$ cat src/rtl/fractal_sync_mc_fifo.sv
// Multi-channel FIFO: one circular buffer per input channel, merged onto a single
// round-robin output with optional fall-through and a grant lock while stalled.
module fractal_sync_mc_fifo #(
  parameter int unsigned FIFO_DEPTH   = 4,
  parameter int unsigned N_CHANNELS   = 2,
  parameter type         fifo_t       = logic,
  parameter bit          COMB_OUT     = 1'b1,
  parameter int unsigned AFULL_THRESH = FIFO_DEPTH - 1,
  localparam int unsigned CH_W        = (N_CHANNELS > 1) ? $clog2(N_CHANNELS) : 1,
  localparam int unsigned CNT_W       = $clog2(FIFO_DEPTH + 1)
) (
  input  logic                  clk_i,
  input  logic                  rst_i,
  input  logic [N_CHANNELS-1:0] flush_i,
  input  logic [N_CHANNELS-1:0] push_valid_i,
  input  fifo_t                 push_data_i [N_CHANNELS],
  output logic [N_CHANNELS-1:0] push_ready_o,
  output logic                  pop_valid_o,
  output fifo_t                 pop_data_o,
  output logic [CH_W-1:0]       pop_ch_o,
  input  logic                  pop_ready_i,
  output logic [CNT_W-1:0]      count_o [N_CHANNELS],
  output logic [N_CHANNELS-1:0] afull_o
);

  localparam int unsigned PTR_W = (FIFO_DEPTH > 1) ? $clog2(FIFO_DEPTH) : 1;

  fifo_t                 mem    [N_CHANNELS][FIFO_DEPTH];
  logic [PTR_W-1:0]      rd_ptr [N_CHANNELS];
  logic [PTR_W-1:0]      wr_ptr [N_CHANNELS];
  logic [CH_W-1:0]       prio;
  logic [CH_W-1:0]       grant;
  logic [CH_W-1:0]       lock_ch;
  logic                  lock_vld;
  logic                  grant_vld;
  logic                  pop_done;
  logic [N_CHANNELS-1:0] push_acc;
  logic [N_CHANNELS-1:0] eligible;
  logic [N_CHANNELS-1:0] pop_sel;
  logic [N_CHANNELS-1:0] mem_wr;
  logic [N_CHANNELS-1:0] mem_rd;
  logic [CH_W:0]         idx_sum;
  logic [CH_W-1:0]       cand;

  function automatic logic [PTR_W-1:0] next_ptr(input logic [PTR_W-1:0] p);
    return (p == PTR_W'(FIFO_DEPTH - 1)) ? '0 : p + PTR_W'(1);
  endfunction

  always_comb begin
    for (int c = 0; c < int'(N_CHANNELS); c++) begin
      push_ready_o[c] = (count_o[c] != CNT_W'(FIFO_DEPTH));
      push_acc[c]     = push_valid_i[c] & push_ready_o[c];
      eligible[c]     = (count_o[c] != '0) | (COMB_OUT & push_acc[c]);
      afull_o[c]      = (count_o[c] >= CNT_W'(AFULL_THRESH));
    end
  end

  // A locked grant wins outright; otherwise scan from prio with wrap-around.
  always_comb begin
    grant_vld = 1'b0;
    grant     = '0;
    idx_sum   = '0;
    cand      = '0;
    if (lock_vld) begin
      grant_vld = 1'b1;
      grant     = lock_ch;
    end else begin
      for (int i = 0; i < int'(N_CHANNELS); i++) begin
        idx_sum = {1'b0, prio} + (CH_W+1)'(i);
        if (idx_sum >= (CH_W+1)'(N_CHANNELS)) idx_sum = idx_sum - (CH_W+1)'(N_CHANNELS);
        cand = idx_sum[CH_W-1:0];
        if (!grant_vld && eligible[cand]) begin
          grant_vld = 1'b1;
          grant     = cand;
        end
      end
    end
  end

  always_comb begin
    pop_valid_o = grant_vld;
    pop_data_o  = '0;
    pop_ch_o    = '0;
    if (grant_vld) begin
      pop_ch_o   = grant;
      pop_data_o = (count_o[grant] == '0) ? push_data_i[grant] : mem[grant][rd_ptr[grant]];
    end
  end

  assign pop_done = grant_vld & pop_ready_i;

  // A fall-through element consumed in its arrival cycle never touches memory.
  always_comb begin
    for (int c = 0; c < int'(N_CHANNELS); c++) begin
      pop_sel[c] = pop_done && (grant == CH_W'(c));
      mem_wr[c]  = push_acc[c] && !flush_i[c] && !(pop_sel[c] && (count_o[c] == '0));
      mem_rd[c]  = pop_sel[c] && (count_o[c] != '0);
    end
  end

  always_ff @(posedge clk_i) begin
    for (int c = 0; c < int'(N_CHANNELS); c++) begin
      if (mem_wr[c]) mem[c][wr_ptr[c]] <= push_data_i[c];
    end
  end

  always_ff @(posedge clk_i) begin
    for (int c = 0; c < int'(N_CHANNELS); c++) begin
      if (rst_i || flush_i[c]) begin
        count_o[c] <= '0;
        rd_ptr[c]  <= '0;
        wr_ptr[c]  <= '0;
      end else begin
        if (mem_wr[c]) wr_ptr[c] <= next_ptr(wr_ptr[c]);
        if (mem_rd[c]) rd_ptr[c] <= next_ptr(rd_ptr[c]);
        case ({mem_wr[c], mem_rd[c]})
          2'b10:   count_o[c] <= count_o[c] + CNT_W'(1);
          2'b01:   count_o[c] <= count_o[c] - CNT_W'(1);
          default: count_o[c] <= count_o[c];
        endcase
      end
    end
  end

  // Flushing the granted channel drops the lock so arbitration restarts cleanly.
  always_ff @(posedge clk_i) begin
    if (rst_i) begin
      prio     <= '0;
      lock_vld <= 1'b0;
      lock_ch  <= '0;
    end else begin
      lock_vld <= grant_vld && !pop_ready_i && !flush_i[grant];
      lock_ch  <= grant;
      if (pop_done) prio <= (grant == CH_W'(N_CHANNELS - 1)) ? '0 : grant + CH_W'(1);
    end
  end

endmodule

$ cat config.mk
export PLATFORM = ihp-sg13g2
export DESIGN_NAME = fractal_sync_mc_fifo
export DESIGN_NICKNAME = d
export VERILOG_FILES = /design/src/rtl/fractal_sync_mc_fifo.sv
export SDC_FILE = /design/constraint.sdc
export NUM_CORES = 1
export LEC_CHECK = 0
export ABC_AREA = 1
export BUFFER_PORTS_ARGS = -buffer_cell sg13g2_buf_2
export CAP_MARGIN = 20
export CORE_ASPECT_RATIO = 0.8
export CORE_UTILIZATION = 55
export DETAILED_ROUTE_END_ITERATION = 10
export PLACE_DENSITY = 0.82
export SLEW_MARGIN = 5
export SYNTH_ARGS = -nofsm -noshare
export SYNTH_HDL_FRONTEND = slang
export SYNTH_SLANG_ARGS = --single-unit
$ cat constraint.sdc
create_clock -name clk_i -period 3.35 [get_ports clk_i]
set_input_delay 0.335 -clock clk_i [delete_from_list [all_inputs] [get_ports clk_i]]
set_output_delay 0.335 -clock clk_i [all_outputs]
set_load 0.005 [all_outputs]
# Word-level counts from Yosys, hierarchy flattened
# Memories as Yosys holds them, arrays and structs flattened.
# Cells that the tools add are included.
[op_classes]
add_sub_neg = 12
n_lt_le_gt_ge = 13
eq_ne = 10
muxes = 62
bitwise = 14
reduce_logical = 31
[ops]
columns = ["operator", "n"]
rows = [
  ["two-way mux 1 bit", 44],
  ["two-way mux 2 bit", 8],
  ["logical AND 1 bit", 15],
  ["equality test 2 bit, second input constant", 6],
  ["one-hot mux 3 bit (2 select lines)", 2],
  [">= comparator 3 bit, second input constant", 3],
  ["zero test 3 bit", 3],
  ["two-way mux 3 bit", 3],
  ["NOT 2 -> 3 bit", 3],
  ["adder 2 x 1 -> 2 bit, second input constant", 4],
  ["two-way mux 4 bit", 2],
  ["zero test 1 bit", 7],
  ["adder 3 x 1 -> 3 bit, second input constant", 2],
  [">= comparator 3 x 2 -> 1 bit, second input constant", 2],
  ["less-than comparator 1 x 2 -> 1 bit, second input constant", 3],
  ["less-than comparator 3 x 1 -> 1 bit, second input constant", 2],
  ["inequality test 3 bit, second input constant", 2],
  ["bitwise OR 1 bit", 6],
  ["nonzero test 3 bit", 2],
  ["subtractor 3 x 1 -> 3 bit, second input constant", 2],
  ["demux 1 bit (select 2 bit)", 2],
  ["equality test 2 x 1 -> 1 bit, second input constant", 2],
  [">= comparator 2 bit, second input constant", 2],
  ["nonzero test 2 bit", 2],
  ["other kinds (9)", 13],
]
[totals]
register_bits = 9
mem_bits_rw = 16
input_bits = 9
output_inout_bits = 13
word_cells = 150
mem_count = 3
[memory_table]
columns = ["name", "words", "word_bits", "rd", "rd_ports_with_merged_regs", "write_ports", "line", "source"]
rows = [
  ["mem", 2, 4, 1, 0, 2, "28", "fifo_t mem [N_CHANNELS][FIFO_DEPTH];"],
  ["rd_ptr", 2, 2, 3, 0, 2, "29", "logic [PTR_W-1:0] rd_ptr [N_CHANNELS];"],
  ["wr_ptr", 2, 2, 2, 0, 2, "30", "logic [PTR_W-1:0] wr_ptr [N_CHANNELS];"],
]

# Longest topological paths before layout
# Gate-level depths: netlist (run 1).
[depth]
depth_word = 20
ltp_mapped = 12
mapped_depth_nobuf = 12

# Least setup slack after synthesis (run 1)
# Ideal clock, no wire load.
[synth_path]
path_type = "input to output"
start = "input port push_valid_i[1]"
end = "output port pop_data_o"
arrival_ns = 0.930
required_time_ns = 3.015
slack_ns = 2.085
stages = 8
n_path_buf = 0
path_cell_list = "inv_1 > nor2b_2 > nor2b_1 > a21oi_2 > a21oi_1 > nand2_1 > a21oi_1 > nor3_1"
[synth_via]
elab_chain_len = 17
word_cells_on_any_way = 31
cone_classes = "mux (22); bitwise (4); reduce/logical (3); memory (2)"
[synth_lines]
columns = ["element", "line", "source"]
rows = [
  ["from (decl)", "15", "input logic [N_CHANNELS-1:0] push_valid_i,"],
  ["AND 1 bit *", "52", "push_acc[c] = push_valid_i[c] & push_ready_o[c];"],
  ["bitwise OR 1 bit *", "53", "eligible[c] = (count_o[c] != '0) | (COMB_OUT & push_acc[c]);"],
  ["two-way mux 1 bit (not written as such) (2 in a row)", "72", "if (!grant_vld && eligible[cand]) begin"],
  ["two-way mux 1 bit", "72", ""],
  ["two-way mux 1 bit", "64", "if (lock_vld) begin"],
  ["zero test 1 bit", "72", ""],
  ["logical AND 1 bit", "72", ""],
  ["two-way mux 1 bit", "72", ""],
  ["two-way mux 1 bit", "64", ""],
  ["memory read (2 x 2 bit) or NOT 1 -> 2 bit (tied branches)", "n/a", ""],
  ["NOT 2 -> 3 bit (not written as such) or two-way mux 3 bit (tied branches)", "86", "pop_data_o = (count_o[grant] == '0) ? push_data_i[grant] : mem[grant][rd_ptr[grant]];"],
  ["binary-select mux 1 bit (select 2 bit) or two-way mux 3 bit (tied branches)", "86", ""],
  ["two-way mux 1 bit (not written as such) or two-way mux 3 bit (tied branches)", "86", ""],
  ["two-way mux 1 bit (not written as such) or zero test 3 bit (tied branches)", "86", ""],
  ["two-way mux 1 bit", "86", ""],
  ["two-way mux 1 bit *", "84", "if (grant_vld) begin"],
  ["to (decl)", "19", "output fifo_t pop_data_o,"],
]
# Mark *: on every way between the ends. The rest lies on a longest branch, timed or not. The select of a mux whose other input is x is not followed.

# Worst setup path in the final report (run 1)
[layout_path]
start = "register count_o[1] (netlist name)"
end = "output port pop_data_o"
[layout_via]
elab_chain_len = 18
word_cells_on_any_way = 33
cone_classes = "eq/ne (1); mux (22); bitwise (4); reduce/logical (4); memory (2)"
[layout_lines]
columns = ["element", "line", "source"]
rows = [
  ["from (decl)", "22", "output logic [CNT_W-1:0] count_o [N_CHANNELS],"],
  ["from (signal, indexed assignment)", "117", "2'b10: count_o[c] <= count_o[c] + CNT_W'(1);"],
  ["from (signal, indexed assignment)", "118", "2'b01: count_o[c] <= count_o[c] - CNT_W'(1);"],
  ["from (signal, indexed assignment)", "119", "default: count_o[c] <= count_o[c];"],
  ["inequality test 3 bit", "51", "push_ready_o[c] = (count_o[c] != CNT_W'(FIFO_DEPTH));"],
  ["AND 1 bit", "52", ""],
  ["bitwise OR 1 bit", "53", ""],
  ["two-way mux 1 bit (not written as such) (2 in a row)", "72", ""],
  ["two-way mux 1 bit", "72", ""],
  ["two-way mux 1 bit", "64", ""],
  ["zero test 1 bit", "72", ""],
  ["logical AND 1 bit", "72", ""],
  ["two-way mux 1 bit", "72", ""],
  ["two-way mux 1 bit", "64", ""],
  ["memory read (2 x 2 bit) or NOT 1 -> 2 bit (tied branches)", "n/a", ""],
  ["NOT 2 -> 3 bit (not written as such) or two-way mux 3 bit (tied branches)", "86", ""],
  ["binary-select mux 1 bit (select 2 bit) or two-way mux 3 bit (tied branches)", "86", ""],
  ["two-way mux 1 bit (not written as such) or two-way mux 3 bit (tied branches)", "86", ""],
  ["two-way mux 1 bit (not written as such) or zero test 3 bit (tied branches)", "86", ""],
  ["two-way mux 1 bit", "86", ""],
  ["two-way mux 1 bit *", "84", ""],
]
# Marks and branches as above.

==> impl_results.md, run 1 <==
- Cell count after placement: 242
- Rel. slew slack: 92.4%
- Placed Instance Area: 3050 um^2
- Min Clock Period, post-route: 1.62 ns
- Vias in the first global route: 1323
- WP data arrival: 1.28 ns
- Clock Path Buffers: 2
- Antenna cells: 0
- DIE AREA: 11000 um^2
- Tot GR Track Use: 5.46%
- Leak pwr: 107 nW
- Part of the Yosys area used for sequential elements: 45.6%
- CP Buf/Inv Count: 1
- Pre-antenna DRT Iters: 4
- Worst slew pin tran: 0.190 ns
- Placer Congestion: 0.528
- Syn Area/Cell: 13.6 um^2
- Final Cell Area: 3140 um^2
- Largest net degree at the start of global routing: 8
- Number of antenna-violating nets in the routed design: 0
- Crit path top cell by count: a21oi_1
- Comb pwr share: 11.1%
- Required @ worst endpoint: 3.01 ns
- CTS Root Cell: buf_4
- Family with the most delay on the worst path: simple AND/OR/NAND/NOR gates
- Max Freq: 619 MHz
- Total core area: 4700 um^2
- DRC errors left: 0
- Worst Hold Class: reg2reg
- Die Ht: 97.5 um
- Synth unique cells: 24
- Hold_buf cts: 0
- Switching share of power: 18.1%
- Pint: 0.507 mW
- Setup bufs post-CTS: 0
- Worst VDD drop: 1.20 mV
- CP Class: reg2out
- Layout Cells excl Fill: 250
- Hold Vio Cnt, Final: 0
- Initial antenna violation count: 0
- Tap cells: 0
- Dpl hpwl: 3300 um
- CP Launch Type: flip-flop
- Die X: 113 um
- Final setup viols: 0
- Post-Synthesis Cells: 197
- Commonest non-fill, non-tap cell in the layout: nand2_1
- Clock sinks: 25
- Area of the multi-input gates: 1310 um^2
- Metal4 usage: 0%
- Total power draw: 0.619 mW
- GRT Residual Overflow: 0
- Wirelength, routed: 4130 um
- CTS tree: done
- Row cnt: 16
- CTS Buf Count: 5
- Area of the mapped netlist: 2690 um^2
- Clk network pwr share: 19.7%
- Crit end category: primary output
- CP Max Fanout: 7
- H-tree Lvls: 2
- Largest stage delay, worst path: 0.22 ns
- Run status: completed
- RSZ-0062 raised after global routing: false
- FF+latch area: 1220 um^2
- Max-fanout violation count: 0
- Initial DRC count: 36
- First-pass GRT wire length: 6930 um
- Starting Density: 57.1%
- FILL cells: 261
- CP Cell Sequence: nor2_2 > nand2_2 > nor2b_2 > nor2b_1 > a21oi_2 > a21oi_1 > nand2_1 > a21oi_1 > nor3_1 > buf_2
- Nets: 258
- Post-CTS Resized: 0
- Commonest non-fill, non-tap cells in the layout: 38 x nand2_1, 28 x inv_1, 25 x dfrbpq_1, 25 x tiehi, 21 x buf_2
- Yosys reg bits: 25
- Share of layout cells above drive strength 1: 18.8%
- Clock Skews: 0.00437 ns
- Flop pwr share: 69.2%
- Area grow syn2layout: 16.9%
- Max-cap violations: 0
- Fin Setup TNS: 0 ns
- Worst-Skew Late Latency: 0.19 ns
- Grt Metal2 use: 12.3%
- Sw Pwr: 0.112 mW
- Vias post-DR: 1309
- Port Buffer Count: 21
- Metal3 Use GR: 9.78%
- Yosys warning total: 1
- Clk slew on worst S/H paths: 0.05 ns
- IO Pins: 22
- Fin. max-slew vios: 0
- CP max stage cell: dfrbpq_1
- Gr busiest metal: Metal2
- Routed WL per cell: 16.5 um
- DR vias/cell: 5.24
- PD cells: 197 nW/um^2
- Period utilisation layout: 48.2%
==> metal layers <==
layer | routed length, um | vias up
Metal4 | 8 | 0
Metal5 | 0 | -
Metal3 | 2030 | 5
Metal2 | 2090 | 569
Metal1 | - | 735
==> cells by family after synthesis <==
| family | after synthesis | share of synthesized area (%) |
|---|---|---|
| AO/OA/AOI/OAI | 25 | 8.98 |
| other | 1 | 0.270 |
| buffers and inverters | 26 | 5.47 |
| multiplexers | 1 | 0.676 |
| AND/OR/NAND/NOR | 119 | 39.0 |
| flip-flops | 25 | 45.6 |
==> synthesized netlist by cell type, drive strengths merged <==
library cell,instances,share of area [%]
nand2,46,14
inv,26,5.5
dfrbpq,25,46
nor2,23,7.0
a21oi,14,5.1
nor3,14,5.0
nor2b,12,4.3
nand3,9,3.0
o21ai,9,3.0
nand2b,5,1.9
nand4,4,1.6
a22oi,2,0.81
and2,2,0.68
and3,2,0.95
nand3b,2,0.95
mux2,1,0.68
tiehi,1,0.27
==> worst register-to-register path: cells and delay by family (launching register included) <==
kind	cells	stage delay, ns
flops	1	0.22
buf+inv	1	0.05
simple gates	7	0.64
compound gates	2	0.26
==> registers in the layout (all words and copies together) (netlist names) <==
name / cells
rd_ptr: 4
count_o: 6
wr_ptr: 4
mem: 8
prio: 1
lock_vld: 1
lock_ch: 1
==> final cells by class <==
cell class | instances | share of cell area (%)
sequential | 25 | 39.0
timing repair buffer | 21 | 6.07
clock inverter | 3 | 0.520
tie | 25 | 5.78
multi-input combinational | 145 | 41.6
inverter | 26 | 4.68
clock buffer | 5 | 2.31
==> final timing paths <==
kind / endpoint / cells after the start / slack (ns) / from
worst min-delay path: mem[1][0] / 2 / 0.29 / mem[1][0]
worst max register to register: wr_ptr[0][0] / 10 / 2.05 / count_o[1]
worst min register to register: mem[1][0] / 2 / 0.29 / mem[1][0]
worst max-delay path: pop_data_o / 10 / 1.73 / count_o[1]
==> per-stage QoR <==
step	utilization (%)	hold WS, ns	setup WS (ns)
2_1_floorplan	-	0.267	2.09
3_3_place_gp	64.9	0.280	1.89
3_5_place_dp	64.9	0.283	1.84
4_1_cts	66.7	0.293	1.72
5_1_grt	66.7	0.303	1.60
6_report	66.7	0.292	1.73
==> power groups by stage <==
stage                     Clock (mW)  Sequential [mW]  Combinational, mW
after floorplan                    0            0.432             0.0491
after global placement             0            0.434             0.0661
after detailed placement           0            0.435             0.0670
after CTS                      0.128            0.429             0.0678
after global routing           0.139            0.430             0.0774
final                          0.122            0.429             0.0684
No activity file was read; power rests on OpenSTA's default activity.
==> run 2: changes to the inputs <==
- clock period: 3.35 -> 1.52 ns (I/O delays scaled with it)
==> run 2 against run 1 <==
Compared with the run above: non-clock buffer count grew 7; global-route usage grew 0.50 points; combinational power grew 140%; sequential cell count is the same; worst hold slack lost 0.20 ns; die area is the same; critical path depth is the same; via count grew 1.6%; register-to-register slack lost 1.8 ns; sequential share of layout area shrank 0.74 points; clock skew grew 0.0033 ns; critical endpoint unchanged; largest power group unchanged.
==> impl_results.md, run 2 (same netlist as run 1, synthesis figures left out) <==
- Max-fanout violation count: 0 (unchanged)
- Commonest non-fill, non-tap cells in the layout: 38 x nand2_1, 27 x inv_1, 25 x tiehi
- Wirelength, routed: 4410 um (+6.8%)
- Largest stage delay, worst path: 0.21 ns (about the same)
- Required @ worst endpoint: 1.37 ns (-1.64 ns)
- Clock sinks: 25 (unchanged)
- Period utilisation layout: 92.9%
- Worst Hold Class: in2reg
- CTS Root Cell: buf_4
- Tot GR Track Use: 5.96% (+0.50 points)
- CP Buf/Inv Count: 2 (+1)
- Tap cells: 0 (unchanged)
- Area grow syn2layout: 19.9%
- DRT Metal2 WL: 2250 um (+7.9%)
- Max reg flops: 8 (unchanged)
- RSZ-0062 raised after global routing: false
- Min Clock Period, post-route: 1.41 ns
- Clk slew on worst S/H paths: 0.05 ns (about the same)
- DIE AREA: 11000 um^2 (unchanged)
- Vias in the first global route: 1349 (+2.0%)
- Port Buffer Count: 21 (unchanged)
- Family with the most delay on the worst path: simple AND/OR/NAND/NOR gates
- Commonest non-fill, non-tap cell in the layout: nand2_1
- Pre-antenna DRT Iters: 4 (unchanged)
- WP data arrival: 1.26 ns (-0.02 ns)
- Fin util: 68.4% (+1.7 points)
- CTS tree: done
- Dpl hpwl: 3500 um (+6.1%)
- DR WL Metal4: 47 um (+490%)
- Number of antenna-violating nets in the routed design: 0 (unchanged)
- FILL cells: 231 (-11%)
- Hold_ws: 0.0917 ns (-0.201 ns)
- Final Cell Area: 3220 um^2 (+2.5%)
- Worst-Skew Late Latency: 0.20 ns (about the same)
- Vias post-DR: 1330 (+1.6%)
- Worst slew pin tran: 0.195 ns (+0.00476 ns)
- Leak pwr: 109 nW (+1.8%)
- Run status: completed
- DR vias/cell: 5.18 (-1.2%)
- Clock Path Buffers: 2 (unchanged)
- First-pass GRT wire length: 7190 um (+3.8%)
- Initial antenna violation count: 0 (unchanged)
- Die Ht: 97.5 um (unchanged)
- Clock Skews: 0.00767 ns (+0.00330 ns)
- Fin Setup TNS: 0 ns (unchanged)
- Routed WL per cell: 17.1 um (+3.9%)
- Rel. slew slack: 92.2% (-0.19 points)
- IO Pins: 22 (unchanged)
- Hold Vio Cnt, Final: 0 (unchanged)
- Largest net degree at the start of global routing: 8 (unchanged)
- CP Cell Sequence: nor2_2 > nand2_2 > nor2b_2 > nor2b_2 > a21oi_2 > buf_1 > nor2_2 > nor3_2 > nor3_1 > buf_2
- DRC errors left: 0 (unchanged)
- Starting Density: 57.1% (unchanged)
- CP Max Fanout: 7 (unchanged)
- Placer Congestion: 0.527 (-0.13%)
- Crit end category: primary output
- Row cnt: 16 (unchanged)
- CP Class: reg2out
- Metal3 wire length: 2100 um (+3.7%)
- Antenna cells: 0 (unchanged)
- Share of layout cells above drive strength 1: 21.8% (+3.0 points)
- Final setup viols: 0 (unchanged)
- Max-cap violations: 0 (unchanged)
- Nets: 265 (+2.7%)
- CTS Buf Count: 5 (unchanged)
- Max Freq: 708 MHz
- Fin. max-slew vios: 0 (unchanged)
- Placed Instance Area: 3050 um^2 (unchanged)
- Die X: 113 um (unchanged)
- Initial DRC count: 57 (+58%)
- Hold_buf cts: 0 (unchanged)
- GRT Residual Overflow: 0 (unchanged)
- Total core area: 4700 um^2 (unchanged)
- CP max stage cell: dfrbpq_2
- CP Launch Type: flip-flop
- PD cells: 433 nW/um^2 (+120%)
- Worst VDD drop: 2.91 mV (+140%)
- H-tree Lvls: 2 (unchanged)
[run 2: routing by layer]
| metal | share of wire [%] | global-route usage (%) | up-vias |
|---|---|---|---|
| Metal5 | 0 | 0 | - |
| Metal4 | 1.1 | 0 | 0 |
| Metal3 | 48 | 10.5 | 15 |
| Metal2 | 51 | 13.7 | 568 |
| Metal1 | - | - | 747 |
[run 2: path summary, 6_finish.rpt]
| path | startpoint | end | slack, ns | depth (start not counted) |
|---|---|---|---|---|
| worst max-delay path | count_o[1] | pop_data_o | 0.11 | 10 |
| worst min-delay path | rst_i | lock_ch | 0.09 | 2 |
| worst max register to register | count_o[1] | count_o[4] | 0.21 | 11 |
| worst min register to register | mem[0][0] | mem[0][0] | 0.30 | 2 |
[run 2: area by class of cell]
cell class,instances,area [um^2],area share (%)
multi-input cells,145,1330,41.2
flip-flops and latches,25,1230,38.3
repair buffers,28,241,7.50
tie cells,25,181,5.64
inverters,26,149,4.62
clock buffers,5,72.6,2.25
clock inverters,3,16.3,0.507
[run 2: repair_timing]
item | 4_1_cts | 5_1_grt
endpoints found under the setup margin | 0 | 1
setup buffers | 0 | 7
gates resized for setup | 0 | 9
[run 2: power breakdown]
group | switching [mW] | total (mW) | internal (mW)
clock | 0.156 | 0.283 | 0.128
sequential | 0.0151 | 0.946 | 0.931
combinational | 0.0962 | 0.163 | 0.0667
[run 2: through the flow]
| step | cells | worst slack (ns) | total power, mW |
|---|---|---|---|
| 3_5_place_dp | 242 | 0.246 | 1.11 |
| 2_1_floorplan | 221 | 0.401 | 1.06 |
| 6_report | 257 | 0.108 | 1.39 |
| 4_1_cts | 250 | 0.0574 | 1.39 |
| 5_1_grt | 257 | 0.00127 | 1.45 |
| 3_3_place_gp | 242 | 0.265 | 1.10 |
==> run 3: changes to the inputs <==
- SETUP_SLACK_MARGIN: unset -> 0.5
==> run 3 against run 2 <==
Compared with the run above: sequential share of layout area fell by 3.6 points; die area is the same; sequential power hardly changed; cell count increased by 13%; critical path depth increased by 3; via count grew 15%; core utilization increased by 7.3 points; global-route usage rose by 1.1 points; first-iteration DRC count increased by 40%; maximum frequency grew 8.1%; clock skew hardly changed; critical endpoint is now wr_ptr[0][0].
==> impl_results.md, run 3 (same netlist as run 1, synthesis figures left out) <==
- Run status: completed
- H-tree Lvls: 2 (unchanged)
- FILL cells: 212 (-8.2%)
- DRC errors left: 0 (unchanged)
- Dpl hpwl: 3600 um (+2.7%)
- Commonest non-fill, non-tap cells in the layout: 35 x nand2_1, 34 x buf_1, 27 x buf_2
- Fin. max-slew vios: 0 (unchanged)
- First-pass GRT wire length: 8600 um (+20%)
- Max-fanout violation count: 0 (unchanged)
- Pint: 1.15 mW (+1.8%)
- CP Max Fanout: 6 (-1)
- RSZ-0062 raised after global routing: true
- Tap cells: 0 (unchanged)
- Nets: 298 (+12%)
- Required @ worst endpoint: 1.58 ns (+0.21 ns)
- Crit path top cell by count: nor2_2
- DR WL Metal4: 223 um (+370%)
- Final WS setup: 0.214 ns (+0.106 ns)
- DR vias/cell: 5.27 (+1.8%)
- Initial DRC count: 80 (+40%)
- FF+latch area: 1240 um^2 (+0.29%)
- Rel. slew slack: 92.7% (+0.49 points)
- Area of the multi-input gates: 1410 um^2 (+6.2%)
- Max Freq: 766 MHz (+8.1%)
- Starting Density: 57.1% (unchanged)
- Top Layer Used: Metal4
- CP Buf/Inv Count: 4 (+2)
- Min Clock Period, post-route: 1.31 ns (-0.106 ns)
- Largest stage delay, worst path: 0.20 ns (about the same)
- Leak pwr: 91.6 nW (-16%)
- Clock Skews: 0.00756 ns (-0.000112 ns)
- Final setup viols: 0 (unchanged)
- Flop pwr share: 66.1% (-1.8 points)
- Fin Setup TNS: 0 ns (unchanged)
- Clk slew on worst S/H paths: 0.05 ns (about the same)
- CTS Root Cell: buf_4
- Metal3 wire length: 2330 um (+11%)
- Max-cap violations: 0 (unchanged)
- Crit path depth: 13 (+3)
- Family with the most delay on the worst path: simple AND/OR/NAND/NOR gates
- Initial antenna violation count: 0 (unchanged)
- CP Launch Type: flip-flop
- Area grow syn2layout: 32.6%
- CP Class: reg2reg
- Antenna cells: 0 (unchanged)
- DRT Metal2 WL: 2810 um (+25%)
- Port Buffer Count: 21 (unchanged)
- GRT Residual Overflow: 0 (unchanged)
- Routed WL per cell: 18.5 um (+7.8%)
- IO Pins: 22 (unchanged)
- Share of layout cells above drive strength 1: 28.6% (+6.8 points)
- Number of antenna-violating nets in the routed design: 0 (unchanged)
- Reg-to-reg startpoint: count_o[1]
- Comb pwr share: 14.1% (+2.4 points)
- Die Ht: 97.5 um (unchanged)
- DIE AREA: 11000 um^2 (unchanged)
- Worst VDD drop: 3.11 mV (+6.6%)
- PD cells: 401 nW/um^2 (-7.3%)
- CTS Buf Count: 5 (unchanged)
- Pre-CTS setup slack: 0.243 ns (-0.00321 ns)
- Max reg flops: 8 (unchanged)
- Hold Crit Start: rst_i
- Hold_buf cts: 0 (unchanged)
- Die X: 113 um (unchanged)
- Worst r2r path cells: 13 (+2)
- Worst hold path depth: 2 (unchanged)
- Wirelength, routed: 5360 um (+22%)
- Worst slew pin tran: 0.183 ns (-0.0122 ns)
- Hold Vio Cnt, Final: 0 (unchanged)
- Worst Hold Class: in2reg
- Largest net degree at the start of global routing: 8 (unchanged)
- WP data arrival: 1.37 ns (+0.11 ns)
- Fin util: 75.7% (+7.3 points)
- Clk network pwr share: 19.7% (-0.7 points)
- Switching share of power: 19.8% (+0.59 points)
- Pre-antenna DRT Iters: 4 (unchanged)
- Total power draw: 1.43 mW (+2.6%)
- Total core area: 4700 um^2 (unchanged)
- Commonest non-fill, non-tap cell in the layout: nand2_1
- Hold_ws: 0.128 ns (+0.0359 ns)
- Clock sinks: 25 (unchanged)
- Row cnt: 16 (unchanged)
- CP max stage cell: dfrbpq_2
- CP Cell Sequence: nor2_2 > nand2_2 > nor2b_2 > buf_2 > inv_2 > nor2_2 > nor2_2 > nand2_2 > inv_4 > a21oi_2 > buf_1 > nor2_1 > nor3_1
- CTS tree: done
- Period utilisation layout: 85.9% (-7.0 points)
- Placer Congestion: 0.509 (-3.4%)
- Tot GR Track Use: 7.02% (+1.1 points)
- Worst-Skew Late Latency: 0.20 ns (about the same)
- Clock Path Buffers: 2 (unchanged)
- Crit end category: flip-flop
- Sw Pwr: 0.282 mW (+5.8%)
- Worst setup startpoint: count_o[1]
- Vias post-DR: 1528 (+15%)
- Vias in the first global route: 1515 (+12%)
## run 3: changes by cell type in the layout (fill, tap and decap cells not counted), sizes merged
| cell | delta |
|---|---|
| buf | +33 |
## run 3: cell type report
| type | count | area share (%) |
|---|---|---|
| multi-input combinational | 145 | 39.5 |
| clock buffer | 5 | 2.04 |
| timing repair buffer | 61 | 13.8 |
| clock inverter | 3 | 0.458 |
| sequential | 25 | 34.7 |
| tie | 25 | 5.09 |
| inverter | 26 | 4.38 |
## run 3: path summary, 6_finish.rpt
check	endpoint	slack (ns)
worst max register to register	wr_ptr[0][0]	0.21
worst min register to register	mem[0][2]	0.29
worst max-delay path	wr_ptr[0][0]	0.21
worst min-delay path	lock_ch	0.13
## run 3: power by group through the flow
| stage | Clock, mW | Sequential (mW) | Combinational [mW] |
|---|---|---|---|
| floorplan | 0 | 0.954 | 0.109 |
| global placement | 0 | 0.958 | 0.147 |
| detailed placement | 0 | 0.959 | 0.150 |
| CTS | 0.287 | 0.945 | 0.182 |
| global route | 0.308 | 0.947 | 0.228 |
| finish | 0.282 | 0.945 | 0.202 |
## run 3: routing by layer
metal,vias to the layer above,track usage [%]
Metal1,823,-
Metal2,668,17.4
Metal3,37,11.2
Metal4,0,0.263
Metal5,-,0
## run 3: repair_timing
action	CTS	global route
setup buffers	29	11
gates resized for setup	18	11
setup endpoints to repair	25	28
pin swaps	18	14
hold endpoints to repair	0	0
## run 3: through the flow
| stage | cell area, um^2 | cells |
|---|---|---|
| after CTS | 3440 | 279 |
| after global placement | 3070 | 242 |
| after detailed placement | 3070 | 242 |
| final | 3560 | 290 |
| after global routing | 3560 | 290 |
| after floorplan | 2880 | 221 |
